**src/rtl/bcd_to_decimal_decoder.sv**
```systemverilog
// ---------------------------------------------------------------------------
// bcd_to_decimal_decoder
//
// Streaming BCD-digit decoder. Each accepted digit produces one registered
// output beat carrying a one-hot decimal code. Digits are also accumulated,
// most-significant first, into a binary value until the digit flagged with
// in_last. Invalid codes (10..15) and numbers longer than DIGITS raise a
// sticky error that clears once the number's last beat has been formed.
//
// Optional feature macro: BCD_DEC_ACCUM_EN
//   defined   : accumulator, digit counter and over-length check present.
//   undefined : value tied to 0; error comes only from invalid codes.
//
// Parameters
//   DIGITS   maximum digits per number
//   VALUE_W  accumulator / value width (>= ceil(log2(10^DIGITS)))
//
// Ports
//   clk, rst_n        clock (rising edge), async active-low reset
//   in_valid/in_ready input handshake; bcd digit, in_last ends a number
//   out_valid/out_ready output handshake
//   dec               one-hot decimal code (all-zero on invalid code)
//   out_err           error flag for the current number (sticky)
//   out_last          copy of in_last for this beat
//   value             running value including this digit (0 on error)
// ---------------------------------------------------------------------------
module bcd_to_decimal_decoder #(
   parameter int DIGITS  = 4,
   parameter int VALUE_W = 14
) (
   input  logic               clk,
   input  logic               rst_n,
   input  logic               in_valid,
   output logic               in_ready,
   input  logic [3:0]         bcd,
   input  logic               in_last,
   output logic               out_valid,
   input  logic               out_ready,
   output logic [9:0]         dec,
   output logic               out_err,
   output logic               out_last,
   output logic [VALUE_W-1:0] value
);

   if (DIGITS < 1 || VALUE_W < 1) begin : g_bad_params
      $error("bcd_to_decimal_decoder: DIGITS and VALUE_W must be >= 1");
   end

   typedef enum logic {ST_IDLE, ST_NUM} state_t;

   state_t     state_q, state_d;
   logic       err_q, err_d;
   logic       out_valid_q, out_valid_d;
   logic [9:0] dec_q, dec_d;
   logic       out_err_q, out_err_d;
   logic       out_last_q, out_last_d;

   logic       accept;
   logic       bad_code;
   logic       err_cur;
   logic       err_beat;
   logic [9:0] dec_code;

   // One-entry output register: a new digit can enter whenever the slot is
   // empty or is being drained in this same cycle.
   assign in_ready = !out_valid_q || out_ready;
   assign accept   = in_valid && in_ready;
   assign bad_code = (bcd > 4'd9);

   // Per-number state is only meaningful inside a number; in IDLE it reads 0.
   assign err_cur  = (state_q == ST_NUM) && err_q;

   always_comb begin
      dec_code = '0;
      if (!bad_code) dec_code[bcd] = 1'b1;
   end

`ifdef BCD_DEC_ACCUM_EN
   localparam int CNT_W = $clog2(DIGITS + 2);

   logic [VALUE_W-1:0] acc_q, acc_d, acc_cur, acc_next;
   logic [VALUE_W-1:0] value_q, value_d;
   logic [CNT_W-1:0]   cnt_q, cnt_d, cnt_cur, cnt_next;
   logic [CNT_W:0]     k;
   logic               over_len;

   assign acc_cur  = (state_q == ST_NUM) ? acc_q : '0;
   assign cnt_cur  = (state_q == ST_NUM) ? cnt_q : '0;
   // k is the 1-based position of the incoming digit; one extra bit so the
   // saturated count plus one never wraps.
   assign k        = {1'b0, cnt_cur} + (CNT_W+1)'(1);
   assign over_len = (k > (CNT_W+1)'(DIGITS));
   // Over-length and invalid digits leave the accumulator untouched; the
   // beat value is forced to 0 by the error anyway.
   assign acc_next = (over_len || bad_code) ? acc_cur
                   : acc_cur * VALUE_W'(10) + VALUE_W'(bcd);
   assign cnt_next = (k > (CNT_W+1)'(DIGITS + 1)) ? CNT_W'(DIGITS + 1)
                   : k[CNT_W-1:0];
   assign err_beat = err_cur | bad_code | over_len;
   assign value    = value_q;
`else
   assign err_beat = err_cur | bad_code;
   assign value    = '0;
`endif

   always_comb begin
      state_d     = state_q;
      err_d       = err_q;
      out_valid_d = out_valid_q;
      dec_d       = dec_q;
      out_err_d   = out_err_q;
      out_last_d  = out_last_q;
`ifdef BCD_DEC_ACCUM_EN
      acc_d       = acc_q;
      cnt_d       = cnt_q;
      value_d     = value_q;
`endif
      if (out_valid_q && out_ready) out_valid_d = 1'b0;

      if (accept) begin
         // Load overrides the drain above: old beat leaves, new beat lands.
         out_valid_d = 1'b1;
         dec_d       = dec_code;
         out_err_d   = err_beat;
         out_last_d  = in_last;
`ifdef BCD_DEC_ACCUM_EN
         value_d     = err_beat ? '0 : acc_next;
`endif
         if (in_last) begin
            state_d = ST_IDLE;
            err_d   = 1'b0;
`ifdef BCD_DEC_ACCUM_EN
            acc_d   = '0;
            cnt_d   = '0;
`endif
         end else begin
            state_d = ST_NUM;
            err_d   = err_beat;
`ifdef BCD_DEC_ACCUM_EN
            acc_d   = acc_next;
            cnt_d   = cnt_next;
`endif
         end
      end
   end

   always_ff @(posedge clk or negedge rst_n) begin
      if (!rst_n) begin
         state_q     <= ST_IDLE;
         err_q       <= 1'b0;
         out_valid_q <= 1'b0;
         dec_q       <= '0;
         out_err_q   <= 1'b0;
         out_last_q  <= 1'b0;
`ifdef BCD_DEC_ACCUM_EN
         acc_q       <= '0;
         cnt_q       <= '0;
         value_q     <= '0;
`endif
      end else begin
         state_q     <= state_d;
         err_q       <= err_d;
         out_valid_q <= out_valid_d;
         dec_q       <= dec_d;
         out_err_q   <= out_err_d;
         out_last_q  <= out_last_d;
`ifdef BCD_DEC_ACCUM_EN
         acc_q       <= acc_d;
         cnt_q       <= cnt_d;
         value_q     <= value_d;
`endif
      end
   end

   assign out_valid = out_valid_q;
   assign dec       = dec_q;
   assign out_err   = out_err_q;
   assign out_last  = out_last_q;

endmodule
```
**config.mk**
```make
export PLATFORM = asap7
export DESIGN_NAME = bcd_to_decimal_decoder
export DESIGN_NICKNAME = d
export VERILOG_FILES = /design/src/rtl/bcd_to_decimal_decoder.sv
export SDC_FILE = /design/constraint.sdc
export NUM_CORES = 1
export LEC_CHECK = 0
export ABC_AREA = 1
export BUFFER_PORTS_ARGS = -buffer_cell BUFx2_ASAP7_75t_R
export CORE_UTILIZATION = 48
export CORNER = WC
export DETAILED_ROUTE_END_ITERATION = 12
export GPL_TIMING_DRIVEN = 0
export HOLD_SLACK_MARGIN = 6.0
export PLACE_DENSITY = 0.77
export SLEW_MARGIN = 20
export SYNTH_ARGS = -nofsm -noshare
export SYNTH_HDL_FRONTEND = slang
export SYNTH_SLANG_ARGS = --single-unit
```
**constraint.sdc**
```tcl
# times in ps, capacitances in fF
create_clock -name clk -period 420 [get_ports clk]
set_clock_uncertainty 20 [all_clocks]
set_input_delay 63 -clock clk [delete_from_list [all_inputs] [get_ports clk]]
set_output_delay 63 -clock clk [all_outputs]
set_load 0.5 [all_outputs]
```
-- Word-level counts from Yosys, hierarchy flattened
Index checks and enable logic that the tools add are counted.
- register bits after elaboration: 15
- input port bits: 9
- output and inout bits: 28
- magnitude comparators: 3
- mux-type cells: 7
- bitwise logic cells: 1
- reduce and logical (&&, ||, !) cells: 7
- operators with widths (cell ; number):
    $mux 10 ; 1
    $lt 4x5->1 const B ; 1
    $mux 1 ; 5
    $demux 1 s4 ; 1
    $ge 4x1->1 const B ; 1
    $gt 4x4->1 const B ; 1
    $logic_and 1x1->1 ; 4
    $reduce_bool 2->1 ; 1
    $logic_not 1->1 ; 1
    $logic_or 1x1->1 ; 1
    $or 1x1->1 ; 1

-- Depth between registers and ports, before layout
Gate-level depths: netlist (run 1).
- word-level depth: 5
- gate-level depth with buffers: 5

-- Worst setup path after synthesis (run 1)
Ideal clock, no wire load.
- path type: register to output
- start: reg out_valid_q, in the netlist out_valid
- end: out in_ready
- data arrival time: 232.1 ps
- slack: 104.9 ps
- stages on the path, launching flop included: 4
- buffers on the path: 1
- cell sequence: DFFASRHQNx1 -> NOR2x1 -> BUFx2 -> INVx1
- longest elaborated chain between the ends: 2
- RTL lines (element ; RTL line ; RTL):
    from (decl) ; 53 ; logic out_valid_q, out_valid_d;
    from (signal assigned) ; 163 ; out_valid_q <= out_valid_d;
    $logic_not 1->1 ; 66 ; assign in_ready = !out_valid_q || out_ready;
    $logic_or 1x1->1 ; 66 ;
    to (decl) ; 34 ; output logic in_ready,
Every way passes these cells.

-- Worst setup path after layout (run 1)
Same ends and word-level chain as after synthesis.

==> results of run 1 <==
[routing by layer]
layer / routed length, um / global-route usage [%]
M7: 0 / 0
M6: 0 / 0
M5: 19 / 3.322
M4: 29 / 3.087
M3: 109 / 11.10
M2: 72 / 10.85
[how the worst max path moves through the flow]
stage / from / end / slack, ps
final: out_valid$_DFFE_PN0P_ / in_ready / 16
after global routing: out_valid$_DFFE_PN0P_ / in_ready / 3
after detailed placement: out_valid$_DFFE_PN0P_ / in_ready / 56
after global placement: out_valid$_DFFE_PN0P_ / in_ready / 58
after CTS: out_valid$_DFFE_PN0P_ / in_ready / 13
after floorplan: out_valid$_DFFE_PN0P_ / in_ready / 105
[cell families after synthesis]
| group | after synthesis | share of synthesized area [%] |
|---|---|---|
| flops | 15 | 41.98 |
| other cells | 2 | 0.6459 |
| simple gates | 22 | 14.21 |
| compound gates | 29 | 24.76 |
| buf+inv | 38 | 18.41 |
[cells in the final DEF, fill, tap and decap left out, drive strengths merged]
cell type and instances:
DFFASRHQN 15, NOR2 6, OAI21 26, BUF 46, AOI21 2, NAND2 13, TIELO 14, AND2 3
INV 21, AO21 1, TIEHI 15
[layout make-up]
class	count	area, um^2
well taps	38	1.108
clock buffers	4	0.2916
tie cells	29	1.268
inverters	21	1.064
fillers	143	8.908
flip-flops and latches	15	5.686
plain buffers	17	1.443
multi-input cells	51	5.278
repair buffers	25	1.823
[worst max-delay path: stages (launching register included)]
cell         delay, ps
DFFASRHQNx1        105
NOR2x1              43
BUFx3               59
INVx1               19
BUFx2               30
[flip-flops by register name, indices dropped and copies added, names as in the netlist]
register and count:
dec 10, err_q 1, out_err 1, out_last 1, out_valid 1, state_q 1
[timing repair]
action / 4_1_cts / 5_1_grt
hold endpoints to repair: 15 / 0
hold buffers: 2 / 0
endpoints found under the setup margin: 1 / 0
gates resized for setup: 1 / 0
setup buffers: 1 / 0
[power by group]
part / internal, mW / leakage, nW / switching (mW)
clock network: 0.00752 / 3.77 / 0.0101
logic: 0.00805 / 152 / 0.0115
registers: 0.0249 / 30.5 / 0.00115
==> flow_summary.json, run 1 <==
{
  "cap_violations": 0,
  "grt_overflow_total": 0,
  "synthCells": 106,
  "drive_above_1_share_pct": 32.72,
  "rsz0062_at_grt": "no",
  "slew_headroom_pct": 68.54,
  "cp.required_ps": 337,
  "synth_area_leader_cell": "DFFASRHQNx1",
  "clk_latency_ps": 63,
  "die_w_um": 7.312,
  "hold_ws_ps": 8.340,
  "worst_pin_slew_ps": 100.7,
  "die_area_um2": 53.47,
  "syn_area_um2": 13.55,
  "critPathMaxFanout": 10,
  "ys_ff_latch": 15,
  "worstPathArrival_ps": 321,
  "cts-htree-levels": 1,
  "outcome": "finished clean",
  "ios": 37,
  "synthTopCellsByCount": "26 x OAI21x1, 17 x INVx1, 16 x BUFx2, 15 x DFFASRHQNx1, 13 x NAND2x1",
  "clk_pin_slew_worst_paths_ps": 41,
  "grt_usage_pct": 5.725,
  "r2r_start": "out_valid$_DFFE_PN0P_",
  "synthArstFlopShare_pct": 100.0,
  "drt_first_pass_iters": 2,
  "grt_pass1_wl_um": 382,
  "clock-sinks": 15,
  "stdcell_area_um2": 17.96,
  "finalSetupTns_ps": 0,
  "syn_area_per_cell_um2": 0.1278,
  "path_class": "register to output pin",
  "reg2reg_to": "dec[0]$_DFFE_PN0P_",
  "rrSetupSlack_ps": 83,
  "drcViolationCount": 0,
  "fin_crit_sh_pct": 96.09,
  "ant_nets": 0,
  "fp.coreArea_um2": 26.87,
  "cp-start-kind": "register",
  "power_density_nw_per_um2": 3529,
  "cts_tree": "built",
  "cts-root-buf": "BUFx2",
  "pre_cts_ws_ps": 56.17,
  "fin_util_pct": 66.85,
  "whs_endpoint": "out_last$_DFFE_PN0P_",
  "grt_max_degree": 16,
  "post_drt_wl_per_cell_um": 1.155,
  "fmax_ghz": 2.478,
  "seq_area_frac_synth_pct": 41.98,
  "grt_pass1_vias": 974,
  "cts_buffer_depth": 2,
  "ir_drop_mv": 1.982,
  "die_y_um": 7.312,
  "post-dp-hpwl_um": 194.5,
  "viasPerCell": 4.715,
  "synth.most_common_cell": "OAI21x1",
  "place.gp.congestion": 0.4975,
  "synthFlopType": "DFFASRHQNx1",
  "yosys_warnings": 1,
  "maxSlewViolCount": 0,
  "drtIter0Drc": 5,
  "rr_worst_depth": 6,
  "whs_path_depth": 3,
  "synth_area_leaders": "DFFASRHQNx1 42%, OAI21x1 22%, BUFx2 8.6%",
  "setup_viol": 0,
  "portBuffers": 22,
  "placed_area_um2": 17.44,
  "vias": 943,
  "hold_start": "in_last",
  "place_inst": 193,
  "cp-end-kind": "output pin",
  "num_rows": 19,
  "worstHoldPathType": "primary input to register",
  "leakage_nw": 186.5,
  "cts_buffers": 3,
  "final_cells": 200,
  "initial_core_util_pct": 50.41,
  "power.total_mw": 0.06338,
  "hold_viol": 0,
  "setup_slack_ps": 16.41,
  "diodes": 0,
  "num-nets-final": 172,
  "wl_um": 231,
  "netlist.area_leader.share_pct": 41.98,
  "final.min_clock_period_ps": 403.6,
  "synth_cell_types": 14,
  "synthToLayoutAreaGrowth_pct": 32.61
}
Note: power is estimated with default switching activity, not from simulation.
==> run 2, diff against run 1 <==
==> constraint.sdc (replaced) <==
# times in ps, capacitances in fF
create_clock -name clk -period 420 [get_ports clk]
set_clock_uncertainty 20 [all_clocks]
set_input_delay 21 -clock clk [delete_from_list [all_inputs] [get_ports clk]]
set_output_delay 21 -clock clk [all_outputs]
set_load 0.5 [all_outputs]
==> flow_summary.json, run 2 (synthesis results as in run 1) <==
{
  "cts-root-buf": "BUFx2",
  "final.min_clock_period_ps": 396.3,
  "cts_buffers": 3,
  "rsz0062_at_grt": "no",
  "drcViolationCount": 0,
  "setup_slack_ps": 23.71,
  "place.gp.congestion": 0.4975,
  "grt_pass1_vias": 1020,
  "cp-start-kind": "register",
  "grt_usage_pct": 5.921,
  "finalSetupTns_ps": 0,
  "grt_pass1_wl_um": 400,
  "die_w_um": 7.312,
  "final_cell_mix": "60 x BUFx2, 26 x OAI21x1, 17 x INVx1, 15 x DFFASRHQNx1, 15 x TIEHIx1",
  "worst_pin_slew_ps": 99.94,
  "nFillCells": 141,
  "wl_um": 234,
  "initial_core_util_pct": 50.41,
  "die_y_um": 7.312,
  "final_common_cell": "BUFx2",
  "clock-sinks": 15,
  "outcome": "finished clean",
  "pwr-share-seq_pct": 40.3,
  "hold_ws_ps": 9.746,
  "drtIter0Drc": 5,
  "drt_first_pass_iters": 2,
  "cp-end-kind": "output pin",
  "power_density_nw_per_um2": 3411,
  "num-nets-final": 187,
  "wl_m3_um": 112,
  "fin_util_pct": 70.86,
  "r2r_start": "out_valid$_DFFE_PN0P_",
  "cap_violations": 0,
  "drive_above_1_share_pct": 38.42,
  "m2_length_um": 75,
  "portBuffers": 22,
  "clkPwrFrac_pct": 26.6,
  "crit_path_frequent_cell": "BUFx2",
  "viasPerCell": 4.674,
  "synthToLayoutAreaGrowth_pct": 40.58,
  "wl_m4_um": 28,
  "rrSetupSlack_ps": 81,
  "critPathMaxFanout": 10,
  "fmax_ghz": 2.523,
  "ant_nets": 0,
  "swShare_pct": 35.20,
  "num_rows": 19,
  "setup_viol": 0,
  "worstHoldPathType": "primary input to async pin",
  "clk_pin_slew_worst_paths_ps": 39,
  "p_int_mw": 0.04188,
  "ios": 37,
  "diodes": 0,
  "path_class": "register to output pin",
  "cts_buffer_depth": 2,
  "post_drt_wl_per_cell_um": 1.088,
  "worstPathCellList": "NOR2x1 -> BUFx2 -> INVx1 -> BUFx2",
  "die_area_um2": 53.47,
  "grt_max_degree": 16,
  "pre_cts_ws_ps": 90.27,
  "crit_slowest_cell": "DFFASRHQNx1",
  "ir_drop_mv": 2.227,
  "p_sw_mw": 0.02286,
  "cp.required_ps": 379,
  "combPwrFrac_pct": 33.1,
  "clk_latency_ps": 61,
  "hold_viol": 0,
  "vias": 1005,
  "rr_worst_depth": 6,
  "cts-htree-levels": 1,
  "post-dp-hpwl_um": 194.5,
  "crit_path_max_incr_delay_ps": 119,
  "reg2reg_to": "dec[5]$_DFFE_PN0P_",
  "fin_crit_sh_pct": 94.35,
  "slew_headroom_pct": 68.77,
  "maxSlewViolCount": 0,
  "cts_tree": "built",
  "grt_overflow_total": 0,
  "worstPathArrival_ps": 355,
  "fp.coreArea_um2": 26.87,
  "leakage_nw": 201.8,
  "largest_reg_flops": 10
}
-- run 2: metal layers --
metal,share of wire (%),track usage [%]
M2,32,10.91
M7,0,0
M5,7.3,3.239
M3,48,11.90
M4,12,3.168
M6,0,0
-- run 2: what timing repair did --
| action | CTS | global route |
|---|---|---|
| hold endpoints to repair | 30 | 0 |
| resized for setup | 0 | 0 |
| hold buffers | 18 | 0 |
| setup buffers | 0 | 0 |
-- run 2: worst max-delay path, delay by kind of cell (launching register included) --
kind | cells | cell delay [ps]
buf+inv | 3 | 126
simple gates | 1 | 47
flops | 1 | 119
-- run 2: per-stage QoR --
step	area (um^2)	total power, mW	cells
after global placement	17.44	0.04576	193
final	19.04	0.06494	215
after global routing	19.04	0.06767	215
after detailed placement	17.44	0.04605	193
after CTS	19.04	0.06575	215
after floorplan	14.73	0.04053	133
-- run 2: area by class of cell --
cell class	instances	area [um^2]	share of cell area, %
plain buffers	17	1.429	7.504
clock buffers	4	0.2916	1.531
inverters	21	1.064	5.590
multi-input cells	51	5.278	27.72
flip-flops and latches	15	5.686	29.86
well taps	38	1.108	5.819
tie cells	29	1.268	6.662
repair buffers	40	2.916	15.31
-- run 2: how the worst max path moves through the flow --
stage / depth (start not counted) / start / end / slack [ps]
final: 4 / out_valid$_DFFE_PN0P_ / in_ready / 24
after global routing: 4 / out_valid$_DFFE_PN0P_ / in_ready / 11
after CTS: 4 / out_valid$_DFFE_PN0P_ / in_ready / 19
after detailed placement: 4 / out_valid$_DFFE_PN0P_ / dec[0]$_DFFE_PN0P_ / 90
after global placement: 4 / out_valid$_DFFE_PN0P_ / dec[0]$_DFFE_PN0P_ / 95
after floorplan: 4 / out_valid$_DFFE_PN0P_ / err_q$_DFFE_PN0P_ / 111
-- run 2: power by group through the flow --
| stage | clock network, mW | logic [mW] | registers (mW) |
|---|---|---|---|
| floorplan | 0 | 0.0138 | 0.0267 |
| global placement | 0 | 0.0189 | 0.0268 |
| detailed placement | 0 | 0.0192 | 0.0269 |
| CTS | 0.0180 | 0.0215 | 0.0262 |
| global route | 0.0184 | 0.0229 | 0.0263 |
| finish | 0.0173 | 0.0215 | 0.0262 |
==> run 3, diff against run 2 <==
--- a/config.mk
+++ b/config.mk
@@ -9,3 +9,5 @@
 export BUFFER_PORTS_ARGS = -buffer_cell BUFx2_ASAP7_75t_R
-export CORE_UTILIZATION = 48
+export CELL_PAD_IN_SITES_DETAIL_PLACEMENT = 0
+export CELL_PAD_IN_SITES_GLOBAL_PLACEMENT = 1
+export CORE_UTILIZATION = 38
 export CORNER = WC
@@ -14,3 +16,3 @@
 export HOLD_SLACK_MARGIN = 6.0
-export PLACE_DENSITY = 0.77
+export PLACE_DENSITY_LB_ADDON = 0.1
 export SLEW_MARGIN = 20
--- a/constraint.sdc
+++ b/constraint.sdc
@@ -5,2 +5,2 @@
 set_output_delay 21 -clock clk [all_outputs]
-set_load 0.5 [all_outputs]
+set_load 10 [all_outputs]
==> flow_summary.json, run 3 (synthesis results as in run 1) <==
{
  "drive_above_1_share_pct": 38.76,
  "grt_max_degree": 16,
  "drt_first_pass_iters": 2,
  "pre_cts_ws_ps": 70.60,
  "combPwrFrac_pct": 45.0,
  "portBuffers": 22,
  "worst_pin_slew_ps": 102.3,
  "cp-start-kind": "register",
  "grt_pass1_wl_um": 418,
  "wl_um": 245,
  "outcome": "finished clean",
  "clk_pin_slew_worst_paths_ps": 42,
  "post-dp-hpwl_um": 195,
  "fin_crit_sh_pct": 96.40,
  "critPathMaxFanout": 10,
  "cts_buffers": 3,
  "postCtsSetupRepairBufs": 0,
  "fmax_ghz": 2.470,
  "maxSlewViolCount": 0,
  "clkPwrFrac_pct": 22.4,
  "worstHoldPathType": "primary input to async pin",
  "place_inst": 197,
  "ios": 37,
  "synthToLayoutAreaGrowth_pct": 42.30,
  "swShare_pct": 46.95,
  "cp-end-kind": "output pin",
  "viasPerCell": 4.591,
  "p_sw_mw": 0.03769,
  "worstPathArrival_ps": 364,
  "placed_area_um2": 17.55,
  "leakage_nw": 203.9,
  "setup_viol": 0,
  "drcViolationCount": 0,
  "initial_core_util_pct": 40.22,
  "clk_latency_ps": 63,
  "stdcell_area_um2": 19.27,
  "hold_viol": 0,
  "die_y_um": 7.970,
  "clock-sinks": 15,
  "finalSetupTns_ps": 0,
  "cts-htree-levels": 1,
  "cts-root-buf": "BUFx2",
  "power_density_nw_per_um2": 4164,
  "path_class": "register to output pin",
  "ir_drop_mv": 1.303,
  "slew_headroom_pct": 68.05,
  "drtIter0Drc": 14,
  "grt_overflow_total": 0,
  "cts_tree": "built",
  "cap_violations": 0,
  "final_cells": 220,
  "grt_usage_pct": 5.433,
  "final_cell_mix": "60 x BUFx2, 26 x OAI21x1, 17 x INVx1, 15 x DFFASRHQNx1, 15 x TIEHIx1",
  "grt_pass1_vias": 1012,
  "vias": 1010,
  "hold_ws_ps": 7.465,
  "cts_buffer_depth": 2,
  "final.min_clock_period_ps": 404.9,
  "pwr-share-seq_pct": 32.6,
  "place.gp.congestion": 0.4765,
  "rsz0062_at_grt": "no",
  "cp.required_ps": 379,
  "fp.coreArea_um2": 33.68,
  "setup_slack_ps": 15.11,
  "largest_reg_flops": 10,
  "num-nets-final": 188,
  "ant_nets": 0,
  "final_common_cell": "BUFx2",
  "post_drt_wl_per_cell_um": 1.114,
  "die_area_um2": 63.52,
  "p_int_mw": 0.04238,
  "num_rows": 21,
  "diodes": 0,
  "die_w_um": 7.970
}
==> run 3: layer usage <==
metal	track usage, %	up-vias	wire, um
M3	10.19	52	106
M2	10.47	515	92
M5	3.089	0	19
M7	0	-	0
M1	-	421	-
M4	3.347	22	26
M6	0	0	0
==> run 3: area by class of cell <==
class	instances	area, um^2
clock buffer	4	0.2916
sequential	15	5.686
timing repair buffer	41	2.989
tie	29	1.268
multi-input combinational	51	5.278
buffer	17	1.473
inverter	21	1.064
fill	221	14.41
tap	42	1.225
==> run 3: path summary, 6_finish.rpt <==
| kind | slack, ps | start | cells past startpoint | to |
|---|---|---|---|---|
| max in group asynchronous | 339 | rst_n | 4 | dec[4]$_DFFE_PN0P_ |
| min | 7 | rst_n | 4 | dec[0]$_DFFE_PN0P_ |
| min in group clk | 12 | bcd[0] | 5 | dec[2]$_DFFE_PN0P_ |
| max | 15 | out_valid$_DFFE_PN0P_ | 4 | in_ready |
| min reg2reg | 68 | state_q$_DFFE_PN0P_ | 1 | state_q$_DFFE_PN0P_ |
| max reg2reg | 82 | out_valid$_DFFE_PN0P_ | 6 | dec[5]$_DFFE_PN0P_ |
==> run 3: per-stage QoR <==
step	power [mW]	utilization (%)
after floorplan	0.05479	-
after global placement	0.06012	52.12
after CTS	0.08085	57.14
after global routing	0.08338	57.23
after detailed placement	0.06034	52.12
final	0.08027	57.23
==> run 3: critical path, cell delays in order, from the launching register on <==
cell	delay [ps]
DFFASRHQNx1	120
NOR2x1	51
BUFx4f	56
INVx1	17
BUFx2	55
==> run 3: power groups by stage <==
stage | Combinational, mW | Sequential, mW | Clock (mW)
6_report | 0.0361 | 0.0262 | 0.0179
5_1_grt | 0.0377 | 0.0263 | 0.0194
4_1_cts | 0.0361 | 0.0262 | 0.0186
3_5_place_dp | 0.0334 | 0.0269 | 0
3_3_place_gp | 0.0333 | 0.0268 | 0
2_1_floorplan | 0.0280 | 0.0267 | 0
==> run 3: what timing repair did <==
| action | 4_1_cts | 5_1_grt |
|---|---|---|
| hold buffers | 19 | 0 |
| gates cloned | 0 | 0 |
| setup endpoints to repair | 1 | 1 |
| resized for setup | 1 | 1 |
| endpoints found under the hold margin | 30 | 0 |
